==> src/rtl/seg_pkg.sv <==
// Shared constants for the 7-segment scan controller: state encoding,
// active-high segment patterns {a..g}, and the "all dark" output values.
package seg_pkg;

   typedef enum logic {
      S_BLANK = 1'b0,
      S_SHOW  = 1'b1
   } state_e;

   localparam logic [6:0] SEG_0 = 7'h7E;
   localparam logic [6:0] SEG_1 = 7'h30;
   localparam logic [6:0] SEG_2 = 7'h6D;
   localparam logic [6:0] SEG_3 = 7'h79;
   localparam logic [6:0] SEG_4 = 7'h33;
   localparam logic [6:0] SEG_5 = 7'h5B;
   localparam logic [6:0] SEG_6 = 7'h5F;
   localparam logic [6:0] SEG_7 = 7'h70;
   localparam logic [6:0] SEG_8 = 7'h7F;
   localparam logic [6:0] SEG_9 = 7'h73;
   localparam logic [6:0] SEG_A = 7'h77;
   localparam logic [6:0] SEG_B = 7'h1F;
   localparam logic [6:0] SEG_C = 7'h4E;
   localparam logic [6:0] SEG_D = 7'h3D;
   localparam logic [6:0] SEG_E = 7'h4F;
   localparam logic [6:0] SEG_F = 7'h47;

   localparam logic [7:0]  SEG_OFF = 8'hFF;
   // Wide enough for the largest supported bank; callers slice to NDIG.
   localparam logic [15:0] AN_OFF  = 16'hFFFF;

endpackage

==> src/rtl/seg_hex.sv <==
// Combinational hex nibble to active-high {a..g} segment pattern.
module seg_hex
   import seg_pkg::*;
(
   input  logic [3:0] nib,
   output logic [6:0] seg
);

   always_comb begin
      seg = SEG_0;
      case (nib)
         4'h0: seg = SEG_0;
         4'h1: seg = SEG_1;
         4'h2: seg = SEG_2;
         4'h3: seg = SEG_3;
         4'h4: seg = SEG_4;
         4'h5: seg = SEG_5;
         4'h6: seg = SEG_6;
         4'h7: seg = SEG_7;
         4'h8: seg = SEG_8;
         4'h9: seg = SEG_9;
         4'hA: seg = SEG_A;
         4'hB: seg = SEG_B;
         4'hC: seg = SEG_C;
         4'hD: seg = SEG_D;
         4'hE: seg = SEG_E;
         4'hF: seg = SEG_F;
      endcase
   end

endmodule

==> src/rtl/seg_scan.sv <==
// Time-multiplexed scan of NDIG common-anode digits through one decoder,
// with a dark gap between slots and a frame pulse after the last digit.
module seg_scan
   import seg_pkg::*;
#(
   parameter int NDIG  = 8,
   parameter int DWELL = 1000,
   parameter int BLANK = 4
) (
   input  logic                    clk,
   input  logic                    rst,
   input  logic                    wr_en,
   input  logic [$clog2(NDIG)-1:0] wr_idx,
   input  logic [3:0]              wr_data,
   input  logic                    wr_dp,
   input  logic [NDIG-1:0]         en_mask,
   output logic [NDIG-1:0]         o_an,
   output logic [7:0]              o_seg,
   output logic                    o_frame
);

   localparam int IW   = $clog2(NDIG);
   localparam int CMAX = (DWELL > BLANK) ? DWELL : BLANK;
   localparam int CW   = (CMAX > 1) ? $clog2(CMAX) : 1;

   localparam logic [CW-1:0] DWELL_LAST = CW'(DWELL - 1);
   localparam logic [CW-1:0] BLANK_LAST = CW'(BLANK - 1);
   localparam logic [IW-1:0] LAST_IDX   = IW'(NDIG - 1);

   state_e          state_q, state_d;
   logic [CW-1:0]   cnt_q, cnt_d;
   logic [IW-1:0]   idx_q, idx_d;
   logic            pend_q, pend_d;

   logic [3:0]      nib_q [NDIG];
   logic [3:0]      nib_d [NDIG];
   logic [NDIG-1:0] dp_q, dp_d;

   logic            wr_en_q, wr_en_d;
   logic [IW-1:0]   wr_idx_q, wr_idx_d;
   logic [3:0]      wr_data_q, wr_data_d;
   logic            wr_dp_q, wr_dp_d;

   logic [NDIG-1:0] an_q, an_d;
   logic [7:0]      seg_q, seg_d;
   logic            frame_q, frame_d;

   logic            wr_ok;
   logic [6:0]      hex_seg;

   // Only non-power-of-two banks can address a digit that does not exist.
   if ((1 << IW) > NDIG) begin : g_idx_lim
      assign wr_ok = (wr_idx < IW'(NDIG));
   end else begin : g_idx_full
      assign wr_ok = 1'b1;
   end

   seg_hex u_hex (
      .nib (nib_q[idx_q]),
      .seg (hex_seg)
   );

   // NOTE: every always_comb output gets a default first so no path can infer a latch.
   always_comb begin
      state_d = state_q;
      cnt_d   = cnt_q + 1'b1;
      idx_d   = idx_q;
      pend_d  = 1'b0;
      if (state_q == S_BLANK) begin
         if (cnt_q == BLANK_LAST) begin
            state_d = S_SHOW;
            cnt_d   = '0;
         end
      end else if (cnt_q == DWELL_LAST) begin
         state_d = S_BLANK;
         cnt_d   = '0;
         idx_d   = (idx_q == LAST_IDX) ? '0 : idx_q + 1'b1;
         pend_d  = (idx_q == LAST_IDX);
      end
   end

   // Writes pass through one capture stage before landing in the buffer.
   always_comb begin
      wr_en_d   = wr_en & wr_ok;
      wr_idx_d  = wr_idx;
      wr_data_d = wr_data;
      wr_dp_d   = wr_dp;
      nib_d     = nib_q;
      dp_d      = dp_q;
      if (wr_en_q) begin
         nib_d[wr_idx_q] = wr_data_q;
         dp_d[wr_idx_q]  = wr_dp_q;
      end
   end

   always_comb begin
      an_d    = AN_OFF[NDIG-1:0];
      seg_d   = SEG_OFF;
      frame_d = pend_q;
      if (state_q == S_SHOW && en_mask[idx_q]) begin
         an_d[idx_q] = 1'b0;
         seg_d       = ~{hex_seg, dp_q[idx_q]};
      end
   end

   // NOTE: the digit buffer is reset because a cleared display is part of the reset state.
   always_ff @(posedge clk or posedge rst) begin
      if (rst) begin
         state_q   <= S_BLANK;
         cnt_q     <= '0;
         idx_q     <= '0;
         pend_q    <= 1'b0;
         nib_q     <= '{default: '0};
         dp_q      <= '0;
         wr_en_q   <= 1'b0;
         wr_idx_q  <= '0;
         wr_data_q <= '0;
         wr_dp_q   <= 1'b0;
         an_q      <= AN_OFF[NDIG-1:0];
         seg_q     <= SEG_OFF;
         frame_q   <= 1'b0;
      end else begin
         state_q   <= state_d;
         cnt_q     <= cnt_d;
         idx_q     <= idx_d;
         pend_q    <= pend_d;
         nib_q     <= nib_d;
         dp_q      <= dp_d;
         wr_en_q   <= wr_en_d;
         wr_idx_q  <= wr_idx_d;
         wr_data_q <= wr_data_d;
         wr_dp_q   <= wr_dp_d;
         an_q      <= an_d;
         seg_q     <= seg_d;
         frame_q   <= frame_d;
      end
   end

   assign o_an    = an_q;
   assign o_seg   = seg_q;
   assign o_frame = frame_q;

endmodule

==> config.mk <==
export PLATFORM = ihp-sg13g2
export DESIGN_NAME = seg_scan
export DESIGN_NICKNAME = d
export VERILOG_FILES = /design/src/rtl/seg_pkg.sv /design/src/rtl/seg_hex.sv /design/src/rtl/seg_scan.sv
export SDC_FILE = /design/constraint.sdc
export NUM_CORES = 1
export LEC_CHECK = 0
export BUFFER_PORTS_ARGS = -buffer_cell sg13g2_buf_4
export CAP_MARGIN = 20
export CORE_MARGIN = 25
export CORE_UTILIZATION = 53
export CTS_BUF_LIST = sg13g2_buf_16
export DETAILED_ROUTE_END_ITERATION = 8
export GPL_TIMING_DRIVEN = 0
export PLACE_DENSITY = 0.82
export SLEW_MARGIN = 20
export SYNTH_ARGS = -nofsm -noshare
export SYNTH_HDL_FRONTEND = slang
export SYNTH_SLANG_ARGS = --single-unit
==> constraint.sdc <==
create_clock -name clk -period 2 [get_ports clk]
set_input_delay 0.4 -clock clk [delete_from_list [all_inputs] [get_ports clk]]
set_output_delay 0.4 -clock clk [all_outputs]
set_load 0.1 [all_outputs]
* Yosys cells after proc, flatten, opt, wreduce, memory -nomap -nowiden *
Memories as Yosys holds them, arrays and structs flattened.
Cells that the tools add are included.

word-level totals
  memories = 1
  input port bits = 19
  memory bits (read-only) = 112
  logic and storage cells = 68
  register bits = 81

cells by class
  mux-type cells = 26
  magnitude comparators = 7
  add/subtract/negate cells = 2
  equality and inequality tests = 3
  reductions and logical operators = 5
  bitwise gates (word level) = 4

memories
  name             depth  bits a word  rd ports  clocked after Yosys merged registers in  write ports  line           RTL
  (no name shown)  16     7            1         0                                        0            seg_hex.sv:11  case (nib)

operators by type and width
  cell                                                                   number
  32-bit bitwise mux                                                     1
  10-bit two-way mux                                                     3
  8-bit two-way mux                                                      2
  8-bit NOT                                                              2
  4-bit binary-select mux with 3-bit select                              1
  4-bit demux with 3-bit select                                          1
  4-bit two-way mux                                                      3
  10-bit by 1-bit adder with 10-bit output, second input constant        1
  10-bit == test, second input constant                                  1
  10-bit by 2-bit == test with 1-bit output, second input constant       1
  1-bit two-way mux                                                      9
  8-bit bitwise mux                                                      1
  4-bit >= comparator, second input constant                             2
  3-bit by 4-bit < comparator with 1-bit output, second input constant   2
  3-bit NOT with 4-bit output                                            2
  1-bit binary-select mux with 3-bit select                              2
  1-bit demux with 3-bit select                                          2
  3-bit by 1-bit >= comparator with 1-bit output, second input constant  2
  1-bit logical AND                                                      4
  4-bit by 1-bit < comparator with 1-bit output, second input constant   1
  3-bit by 1-bit adder with 3-bit output, second input constant          1
  3-bit == test, second input constant                                   1
  3-bit two-way mux                                                      1
  2-bit AND reduction                                                    1

* Depth between registers and ports, before layout *
Gate-level depths: netlist of run 1.
An unclocked memory read counts as a cell.

  depth in word-level cells = 7
  depth in mapped cells = 9
  mapped depth without buffers = 6

* Modules after synthesis *
Synthesis of run 1 repeated with hierarchy kept, for this count alone.

second synthesis, totals
  cells, all modules = 316
  area, all modules = 6,834.7 sq um

by module, submodules not included
  module    instances  area each (sq um)  cells each
  seg_scan  1          6,419.3            280
  seg_hex   1          415.5              36

* Worst setup path after synthesis of run 1 *
OpenSTA, ideal clock, no wires.

  kind = register to register
  start point = reg idx_q[2]
  end point = reg seg_q[7] (netlist: o_seg[7])
  required time = 1,861 ps
  arrival time = 1,083 ps
  library setup time = 139 ps
  buffers on the path = 1
  clock period less this slack = 1,221 ps
  slack = 779 ps
  cell stages (with the launch flop) = 8
  cell sequence = dfrbpq_1 mux2_1 a21o_1 a221oi_1 buf_2 xnor2_1 mux2_1 a221oi_1

between the ends
  longest elaborated chain between the ends = 7

RTL lines
  what                                                   line             RTL
  start, declared                                        seg_scan.sv:32   logic [IW-1:0] idx_q, idx_d;
  start signal, assigned                                 seg_scan.sv:125  idx_q <= idx_d;
  3-bit NOT with 4-bit output (implied by the code)      seg_scan.sv:59   .nib (nib_q[idx_q]),
  4-bit binary-select mux with 3-bit select              seg_scan.sv:59
  4-bit two-way mux (implied by the code) (2 in series)  seg_scan.sv:59
  memory read 16 x 7 bit                                 n/a
  8-bit NOT                                              seg_scan.sv:102  seg_d = ~{hex_seg, dp_q[idx_q]};
  8-bit two-way mux (*)                                  seg_scan.sv:100  if (state_q == S_SHOW && en_mask[idx_q]) begin
  end signal, assigned                                   seg_scan.sv:134  seg_q <= seg_d;
  end, declared                                          seg_scan.sv:45   logic [7:0] seg_q, seg_d;

Mark *: on every way between the ends. The rest lies on a longest branch, timed or not. The select of a mux whose other input is x is not followed.
A chain may end at the register's enable or synchronous reset.

* Worst setup path after layout of run 1 *
  start point = reg idx_q[2]
  end point = reg an_q[3] (netlist: o_an[3])

between the ends
  longest elaborated chain between the ends = 6

RTL lines
  what                                                                                                                                   line             RTL
  3-bit by 4-bit < comparator with 1-bit output (implied by the code) or 3-bit by 1-bit >= comparator with 1-bit output (tied branches)  seg_scan.sv:101  an_d[idx_q] = 1'b0;
  1-bit logical AND (implied by the code)                                                                                                seg_scan.sv:101
  1-bit two-way mux (implied by the code)                                                                                                seg_scan.sv:101
  1-bit demux with 3-bit select                                                                                                          seg_scan.sv:101
  8-bit NOT (no source line)                                                                                                             n/a
  8-bit two-way mux (*)                                                                                                                  seg_scan.sv:100
  end signal, assigned                                                                                                                   seg_scan.sv:119  an_q <= AN_OFF[NDIG-1:0];
  end signal, assigned                                                                                                                   seg_scan.sv:133  an_q <= an_d;
  end, declared                                                                                                                          seg_scan.sv:44   logic [NDIG-1:0] an_q, an_d;

Marked as above.

==> results of run 1 <==
==> per-stage QoR <==
stage                     instance area (um2)  utilization [%]  total power (uW)  worst slack, ps  hold slack (ps)
after floorplan                          6759                -              2885            686.9            183.6
after CTS                                8295            67.37              4816            87.13            194.5
after detailed placement                 7441            60.43              3030           -4.272            187.4
after global routing                     8303            67.43              4944            59.50            200.3
after global placement                   7267            59.02              3002            381.9            185.4
final                                    8303            67.43              4792            115.5            193.9
==> routing by layer <==
metal / vias to the layer above / GRT usage [%] / share of wire (%)
Metal1: 1320 / - / -
Metal2: 1183 / 16.07 / 54
Metal3: 76 / 9.365 / 43
Metal4: 0 / 0.08582 / 3.2
Metal5: - / 0 / 0
==> report_power, final <==
part           switching, uW  internal [uW]
sequential              73.3           2440
combinational            276            235
clock                    523           1250
==> how the worst max path moves through the flow <==
stage                          end  cells past startpoint
after global routing       o_an[1]                     11
after floorplan           cnt_q[0]                      1
after CTS                  o_an[3]                     11
after detailed placement  o_seg[3]                     11
after global placement    o_seg[6]                      2
final                      o_an[3]                     11
==> placed cells by master (no fill, tap or decap), types with 6 or more instances in the layout <==
master	instances
a21oi_1	6
buf_4	39
a221oi_1	10
buf_1	30
nor2_1	23
o21ai_1	8
nand3_1	12
nand2b_1	6
and2_1	10
nand2_1	10
mux2_1	51
xnor2_1	10
inv_1	38
dfrbpq_1	81
buf_16	17
nor4_1	7
==> critical path: stages, from the launching register on <==
cell and delay, ps:
dfrbpq_1 240, buf_8 110, buf_2 180, buf_4 160, buf_1 200, and2_1 140, a221oi_1 70, a21oi_1 100
o21ai_1 120, buf_2 120, buf_1 160, nor3_1 140
==> area by class of cell <==
cell class / instances / area, um2
plain buffers: 15 / 190.5
clock buffers: 17 / 771.1
clock inverters: 15 / 81.65
fillers: 553 / 4010
inverters: 25 / 139.7
multi-input cells: 189 / 2460
flip-flops and latches: 81 / 3968
repair buffers: 60 / 691.3
==> repair_timing <==
action                                  4_1_cts  5_1_grt
gates cloned                                  0        0
endpoints found under the setup margin        8        8
setup buffers                                 0        1
pin swaps                                     0        1
resized for setup                             1        0
==> state kept, by name, indices dropped and copies added, names as in the netlist <==
| name | flops |
|---|---|
| cnt_q | 10 |
| o_seg | 8 |
| o_an | 8 |
| idx_q | 3 |
| wr_en_q | 1 |
| wr_dp_q | 1 |
| o_frame | 1 |
| wr_data_q | 4 |
| frame_d | 1 |
| dp_q | 8 |
| nib_q | 32 |
| state_q | 1 |
| wr_idx_q | 3 |
==> kinds of logic (layout without fill, tap and decap cells) <==
logic type                count (synthesis)  count (layout)  synth area share, %
xor gates and xnor gates                 14              14                3.008
and+or+nand+nor                          88              88                11.52
AOI/OAI and AO/OA                        30              30                5.074
muxes                                    57              57                16.81
DFF                                      81              81                58.73
buffers and inverters                    40             132                4.860
==> flow_summary_export.csv, run 1 <==
group,metric,value,unit
run_status,outcome,"finished with violations",
run_status,violations,"max-fanout violations",
clock_network,ctsHoldBuffers,0,
final_layout,diodes,0,
detailed_routing,drtPass1Iterations,4,
timing,hold_viol_final,0,
hold_path,holdPathEnd,"o_frame",
synth,synth_area,6757,um2
critical_path,r2r-end,"o_an[3]",
synth,synth_area_leaders,"dfrbpq_1 (59%), mux2_1 (14%), mux4_1 (2.8%), nor2_1 (2.5%), a221oi_1 (2.1%)",
critical_path,startpoint_type,"register",
critical_path,critical_path_arrival,1950,ps
pwr,p_leak,0.3188,uW
critical_path,endpoint_kind,"register",
detailed_routing,wl_per_cell,28.54,um
timing,layout_min_cycle_time,1884,ps
synth,netlist_instances,310,
pwr,ir_worst_vdd,5.235,mV
timing,min_period_over_period,94.22,%
synth,syn_nets,329,
hold_path,worstHoldStart,"frame_d",
place,port_buffers,35,
detailed_routing,drc_errors,0,
final_layout,nNetsFinal,408,
die,pin_count,36,
detailed_routing,totalWireLength,11470,um
global_route,grt_pass1_vias,2604,
timing,finalSetupViolations,0,
hold_path,hp-class,"register to register",
timing,fmax,530.6,MHz
clock_network,clk_latency,210,ps
synth,synth.most_common_cell,"dfrbpq_1",
critical_path,reg2regPathDepth,11,
detailed_routing,drtIter0Drc,227,
timing,maxSlewHeadroom,74.11,%
clock_network,cts_sinks,81,
timing,tns,0,ps
global_route,grt_max_degree,17,
place,hpwlAfterDp,8399,um
synth,netlist.area_leader.share,58.73,%
detailed_routing,metal3_length,4949,um
synth,synth.yosys.seq_area_share,58.73,%
detailed_routing,final_antenna_net_count,0,
final_layout,final_layout_size_suffix_gt1_share,16.67,%
global_route,grt_overflow,0,
detailed_routing,vias,2579,
clock_network,cts_tree,"done",
global_route,grt_pass1_wl,17880,um
clock_network,htreeDepth,4,
place,gp_congestion,0.5012,
job,maxCapViolCount,0,
final_layout,final_cells,402,
timing,skew,7.918,ps
critical_path,critical_path.startpoint,"idx_q[2]",
synth,ys_ff_latch,81,
die,fp.dieH,162.9,um
timing,drv_fanout,1,
final_layout,syn_to_final_growth,22.88,%
timing,slew_violations,0,
detailed_routing,wl_metal4,365,um
critical_path,crit_fanout,8,
critical_path,crit_required,2070,ps
die,start_util,54.88,%
synth,yosys-top-cells-count,"dfrbpq_1 (81), mux2_1 (51), inv_1 (24), nor2_1 (23), nand3_1 (12)",
synth,syn_area_per_cell,21.80,um2
hold_path,holdPathStages,0,
critical_path,r2r-start,"idx_q[2]",
die,die_w,162.9,um
critical_path,rrSetupSlack,120,ps
global_route,grtUsageTotal,6.187,%
timing,worst_pin_slew,649.1,ps
synth,ys.flop_type,"dfrbpq_1",
clock_network,ctsRootBufferMaster,"buf_16",
global_route,antenna_found_initial,0,
clock_network,cts.clk_slew.worst_paths,20,ps
clock_network,cts_buffers,17,
die,dieArea,26540,um2
synth,ys_types,31,
timing,rsz0062_at_grt,"false",
critical_path,critPathKind,"register to register",
clock_network,cts_max_path_buffers,2,
synth,ys_warn_count,1,
pwr,power_density,577.1,nW/um2
place,dp_cells,369,
synth,synth_top_cell_by_area,"dfrbpq_1",
die,tapCellCount,0,
detailed_routing,wl_metal2,6157,um
die,coreArea,12310,um2
detailed_routing,viasPerCell,6.415,
die,placementRows,29,
Power figures use the tool's default switching activity.
==> run 2, diff against run 1 <==
==> constraint.sdc (replaced) <==
create_clock -name clk -period 2 [get_ports clk]
set_input_delay 0 -clock clk [delete_from_list [all_inputs] [get_ports clk]]
set_output_delay 0 -clock clk [all_outputs]
set_load 0.1 [all_outputs]
==> flow_summary_export.csv, run 2 (synthesis results as in run 1) <==
group,metric,value,unit
run_status,outcome,"finished with violations",
run_status,violations,"max-fanout violations",
clock_network,htreeDepth,4,
pwr,power.internal,3929,uW
timing,skew,5.378,ps
critical_path,worstPathCellList,"buf_8, buf_1, buf_4, buf_1, nor2_1, a22oi_1, nand3_1, mux2_1, a221oi_1",
detailed_routing,viasPerCell,6.349,
critical_path,startpoint_type,"register",
die,start_util,54.88,%
critical_path,slowest_stage,"nand3_1",
final_layout,fillers,533,
global_route,grt_pass1_wl,18550,um
final_layout,diodes,0,
critical_path,critical_path_arrival,1890,ps
timing,maxSlewHeadroom,73.17,%
global_route,grt_max_degree,17,
global_route,grt_pass1_vias,2689,
detailed_routing,final_antenna_net_count,0,
timing,finalSetupViolations,0,
clock_network,cts_tree,"done",
critical_path,critPathKind,"register to register",
critical_path,endpoint_kind,"register",
global_route,antenna_found_initial,0,
timing,slew_violations,0,
pwr,p_sw,884.5,uW
pwr,switching_share,18.37,%
job,maxCapViolCount,0,
critical_path,max_stage_delay,250,ps
detailed_routing,drtIter0Drc,160,
clock_network,clk_latency,210,ps
final_layout,syn_to_final_growth,24.92,%
final_layout,final_common_cell,"dfrbpq_1",
pwr,pwr-share-comb,10.8,%
place,placed_cell_area,7432,um2
critical_path,cpLargestDelayFamily,"buffers and inverters",
timing,rsz0062_at_grt,"false",
final_layout,top_register,"nib_q",
clock_network,cts_max_path_buffers,2,
final_layout,largest_reg_flops,32,
timing,setup_ws,175.4,ps
timing,min_period_over_period,91.23,%
place,dp_slack,-66.44,ps
place,port_buffers,35,
detailed_routing,wl_per_cell,28.02,um
die,die_w,162.9,um
clock_network,cts.clk_slew.worst_paths,20,ps
timing,fmax,548.1,MHz
hold_path,hp-class,"input port to register",
detailed_routing,totalWireLength,11490,um
clock_network,cts_sinks,81,
clock_network,cts_buffers,17,
pwr,seqPwrFrac,52.2,%
die,pin_count,36,
pwr,ir_worst_vdd,4.868,mV
final_layout,design_area,8441,um2
detailed_routing,drtPass1Iterations,4,
final_layout,final_cell_mix,"dfrbpq_1 (81), mux2_1 (51), inv_1 (39), buf_4 (39), buf_1 (29)",
timing,drv_fanout,1,
place,gp_congestion,0.5047,
critical_path,crit_fanout,8,
critical_path,crit_buf_inv,4,
timing,worst_pin_slew,672.8,ps
final_layout,final_cells,410,
global_route,grtUsageTotal,6.363,%
pwr,power_density,570.3,nW/um2
place,dp_cells,368,
detailed_routing,vias,2603,
place,hpwlAfterDp,8379,um
die,tapCellCount,0,
critical_path,crit_top_cell,"buf_1",
pwr,power.share.clock,37.0,%
final_layout,final_layout_size_suffix_gt1_share,16.10,%
timing,hold_viol_final,0,
final_layout,nNetsFinal,416,
timing,whs,176.5,ps
pwr,p_leak,0.3167,uW
critical_path,crit_required,2070,ps
timing,tns,0,ps
clock_network,ctsRootBufferMaster,"buf_16",
timing,layout_min_cycle_time,1825,ps
die,coreArea,12310,um2
final_layout,largestRegisters,"nib_q: 32 flops, cnt_q: 10 flops",
die,fp.dieH,162.9,um
die,dieArea,26540,um2
detailed_routing,drc_errors,0,
die,placementRows,29,
global_route,grt_overflow,0,
[run 2: changes by cell type in the layout (fill, tap and decap cells not counted)]
| cell | before | now |
|---|---|---|
| inv_1 | 38 | 39 |
| inv_2 | 2 | 1 |
| dlygate4sd3_1 | 0 | 9 |
| buf_1 | 30 | 29 |
[run 2: power by group through the flow]
stage               clock network, uW  registers, uW  logic, uW
floorplan                           0           2510        384
global placement                    0           2530        480
detailed placement                  0           2530        502
CTS                              1800           2510        521
global route                     1870           2530        559
finish                           1780           2510        521
[run 2: layout make-up]
class                      instances  area [um2]  share of cell area [%]
multi-input combinational        189        2460                   29.15
sequential                        81        3968                   47.01
clock buffer                      17       771.1                   9.136
buffer                            15       190.5                   2.257
timing repair buffer              68       831.0                   9.845
inverter                          25       137.9                   1.634
clock inverter                    15       81.65                  0.9673
[run 2: path summary, 6_finish.rpt]
path / start / to / slack [ps] / cells after the start
min reg2reg: frame_d / o_frame / 190 / 0
max in group asynchronous: rst / nib_q[23] / 1060 / 6
max: idx_q[1] / o_seg[7] / 180 / 9
min: en_mask[5] / o_an[5] / 180 / 5
min in group asynchronous: rst / idx_q[0] / 410 / 4
max reg2reg: idx_q[1] / o_seg[7] / 180 / 9
[run 2: metal layers]
metal / track usage (%) / part of all wire, % / wire length, um
Metal2: 16.32 / 51 / 5821
Metal3: 9.736 / 45 / 5148
Metal4: 0.1545 / 4.2 / 482
Metal5: 0 / 0.30 / 35
[run 2: stage by stage]
stage                     total power (uW)  utilization [%]
after floorplan                       2890                -
after global placement                3009            59.00
after detailed placement              3030            60.36
after CTS                             4835            68.49
after global routing                  4962            68.55
final                                 4814            68.55
[run 2: tightest hold or removal path, stage by stage]
cell and delay (ps):
buf_4 60, a22oi_1 60, nor2_1 40, o21ai_1 140
nor4_1 50
[run 2: timing repair]
action | 4_1_cts | 5_1_grt
pin swaps | 0 | 1
endpoints found under the hold margin | 9 | 0
resized for setup | 1 | 0
hold buffers | 9 | 0
setup endpoints to repair | 8 | 8
setup buffers | 0 | 1
==> run 3, diff against run 2 <==
Settings changed: CORE_UTILIZATION 53 to 54, CTS_BUF_LIST sg13g2_buf_16 to sg13g2_buf_8, PLACE_DENSITY 0.82 to 0.83.
Clock period 2 ns to 1.5 ns, I/O delays scaled along.
==> flow_summary_export.csv, run 3 (synthesis results as in run 1) <==
group,metric,value,unit
pwr,p_leak,0.3104,uW
global_route,grt_overflow,0,
run_status,outcome,"finished with violations",
pwr,power.internal,4460,uW
clock_network,cts_sinks,81,
run_status,violations,"max-fanout violations",
timing,skew,3.556,ps
global_route,grt_max_degree,17,
timing,fmax,681.4,MHz
detailed_routing,final_antenna_net_count,0,
pwr,power.share.clock,25.9,%
die,start_util,55.35,%
timing,min_period_over_period,97.84,%
pwr,pwr-share-comb,13.7,%
die,pin_count,36,
global_route,antenna_found_initial,0,
die,coreArea,12210,um2
critical_path,critPathKind,"register to register",
timing,layout_min_cycle_time,1468,ps
final_layout,syn_to_final_growth,24.97,%
critical_path,endpoint_kind,"register",
global_route,grtUsageTotal,6.430,%
pwr,finalPower,5541,uW
timing,maxSlewHeadroom,72.35,%
pwr,power_density,656.2,nW/um2
detailed_routing,drc_errors,0,
die,tapCellCount,0,
timing,rsz0062_at_grt,"true",
critical_path,crit_required,1590,ps
pwr,seqPwrFrac,60.4,%
job,maxCapViolCount,0,
pwr,ir_worst_vdd,7.108,mV
global_route,grt_pass1_wl,18730,um
place,gp_congestion,0.5158,
critical_path,cpLargestDelayFamily,"buffers and inverters",
place,dp_slack,-448.2,ps
clock_network,htreeDepth,4,
detailed_routing,vias,2815,
detailed_routing,viasPerCell,6.531,
critical_path,reg2regPathDepth,12,
timing,setup_ws,32.39,ps
pwr,switching_share,19.51,%
timing,slew_violations,0,
critical_path,critical_path_arrival,1560,ps
final_layout,fillers,511,
clock_network,cts.clk_slew.worst_paths,30,ps
clock_network,cts_max_path_buffers,2,
detailed_routing,wl_per_cell,28.97,um
place,hpwlAfterDp,8545,um
die,placementRows,29,
critical_path,worstPathCellList,"buf_8, buf_1, nor2b_1, and2_1, a221oi_1, buf_1, buf_1, buf_1, buf_1, and2_2, mux2_1, a221oi_1",
clock_network,ctsRootBufferMaster,"buf_8",
critical_path,critical_path.startpoint,"idx_q[2]",
timing,hold_viol_final,0,
final_layout,final_layout_size_suffix_gt1_share,19.49,%
critical_path,rrSetupSlack,30,ps
clock_network,cts_buffers,17,
final_layout,largestRegisters,"nib_q: 32 flops, cnt_q: 10 flops",
final_layout,nNetsFinal,437,
detailed_routing,drtPass1Iterations,4,
critical_path,crit_buf_inv,6,
detailed_routing,totalWireLength,12480,um
final_layout,diodes,0,
critical_path,crit_end,"o_seg[7]",
die,die_w,161.9,um
final_layout,final_common_cell,"dfrbpq_1",
final_layout,top_register,"nib_q",
final_layout,largest_reg_flops,32,
final_layout,final_cell_mix,"dfrbpq_1 (79), mux2_1 (51), buf_1 (40)",
global_route,grt_pass1_vias,2820,
detailed_routing,drtIter0Drc,211,
critical_path,crit_fanout,4,
critical_path,max_stage_delay,200,ps
die,fp.dieH,161.9,um
critical_path,slowest_stage,"dfrbpq_2",
pwr,p_sw,1081,uW
critical_path,r2r-end,"o_seg[7]",
timing,worst_pin_slew,693.2,ps
clock_network,cts_tree,"done",
hold_path,hp-class,"input port to async pin",
critical_path,startpoint_type,"register",
timing,finalSetupViolations,0,
timing,drv_fanout,1,
critical_path,r2r-start,"idx_q[2]",
critical_path,cp_num_cells,12,
critical_path,crit_top_cell,"buf_1",
die,dieArea,26200,um2
clock_network,clk_latency,230,ps
place,port_buffers,35,
==> run 3: worst min path at each step <==
| stage | to | cells past startpoint | slack [ps] | startpoint |
|---|---|---|---|---|
| after floorplan | wr_data_q[0] | 0 | 30 | wr_data[0] |
| after global placement | wr_data_q[1] | 1 | 90 | wr_data[1] |
| after detailed placement | wr_idx_q[2] | 1 | 90 | wr_idx[2] |
| after CTS | o_seg[5] | 3 | 150 | rst |
| after global routing | o_seg[5] | 3 | 150 | rst |
| final | o_seg[5] | 3 | 160 | rst |
==> run 3: power by group through the flow <==
stage	registers, uW	clock network [uW]	logic [uW]
finish	3350	1430	758
global route	3370	1550	816
CTS	3350	1450	719
detailed placement	3370	0	671
global placement	3360	0	637
floorplan	3330	0	512
==> run 3: per-stage QoR <==
| stage | instances | utilization, % | hold WS [ps] | cell area (um2) | TNS, ps |
|---|---|---|---|---|---|
| finish | 431 | 69.17 | 161.1 | 8444 | 0 |
| global route | 431 | 69.17 | 153.8 | 8444 | -521.2 |
| CTS | 417 | 67.05 | 154.0 | 8185 | 0 |
| detailed placement | 369 | 60.95 | 91.99 | 7441 | -5814 |
| global placement | 345 | 59.53 | 91.86 | 7267 | 0 |
| floorplan | 310 | - | 32.23 | 6759 | 0 |
==> run 3: area by class of cell <==
cell class	count	area (um2)	area share, %
Buffer	15	221.4	2.621
Clock buffer	17	401.0	4.749
Sequential cell	81	3972	47.03
Clock inverter	15	81.65	0.9669
Multi-Input combinational cell	189	2488	29.46
Inverter	25	143.3	1.697
Timing Repair Buffer	89	1138	13.47
==> run 3: worst reg2reg max path, stage delays in order (launching register included) <==
cell and delay (ps):
dfrbpq_2 200, buf_8 80, buf_1 80, nor2b_1 180, and2_1 130, a221oi_1 50, buf_1 90, buf_1 60
buf_1 60, buf_1 60, and2_2 100, mux2_1 120, a221oi_1 110
==> run 3: timing repair <==
action / 4_1_cts / 5_1_grt
setup buffers: 7 / 15
pin swaps: 6 / 9
gates resized for setup: 17 / 16
endpoints found under the hold margin: 9 / 0
endpoints found under the setup margin: 16 / 12
hold buffers: 9 / 0
==> run 3: layer usage <==
metal,global-route usage (%),wire [um],up-vias
Metal4,0.5187,910,9
Metal5,0,48,-
Metal3,9.550,5226,126
Metal2,16.51,6299,1296
Metal1,-,-,1384
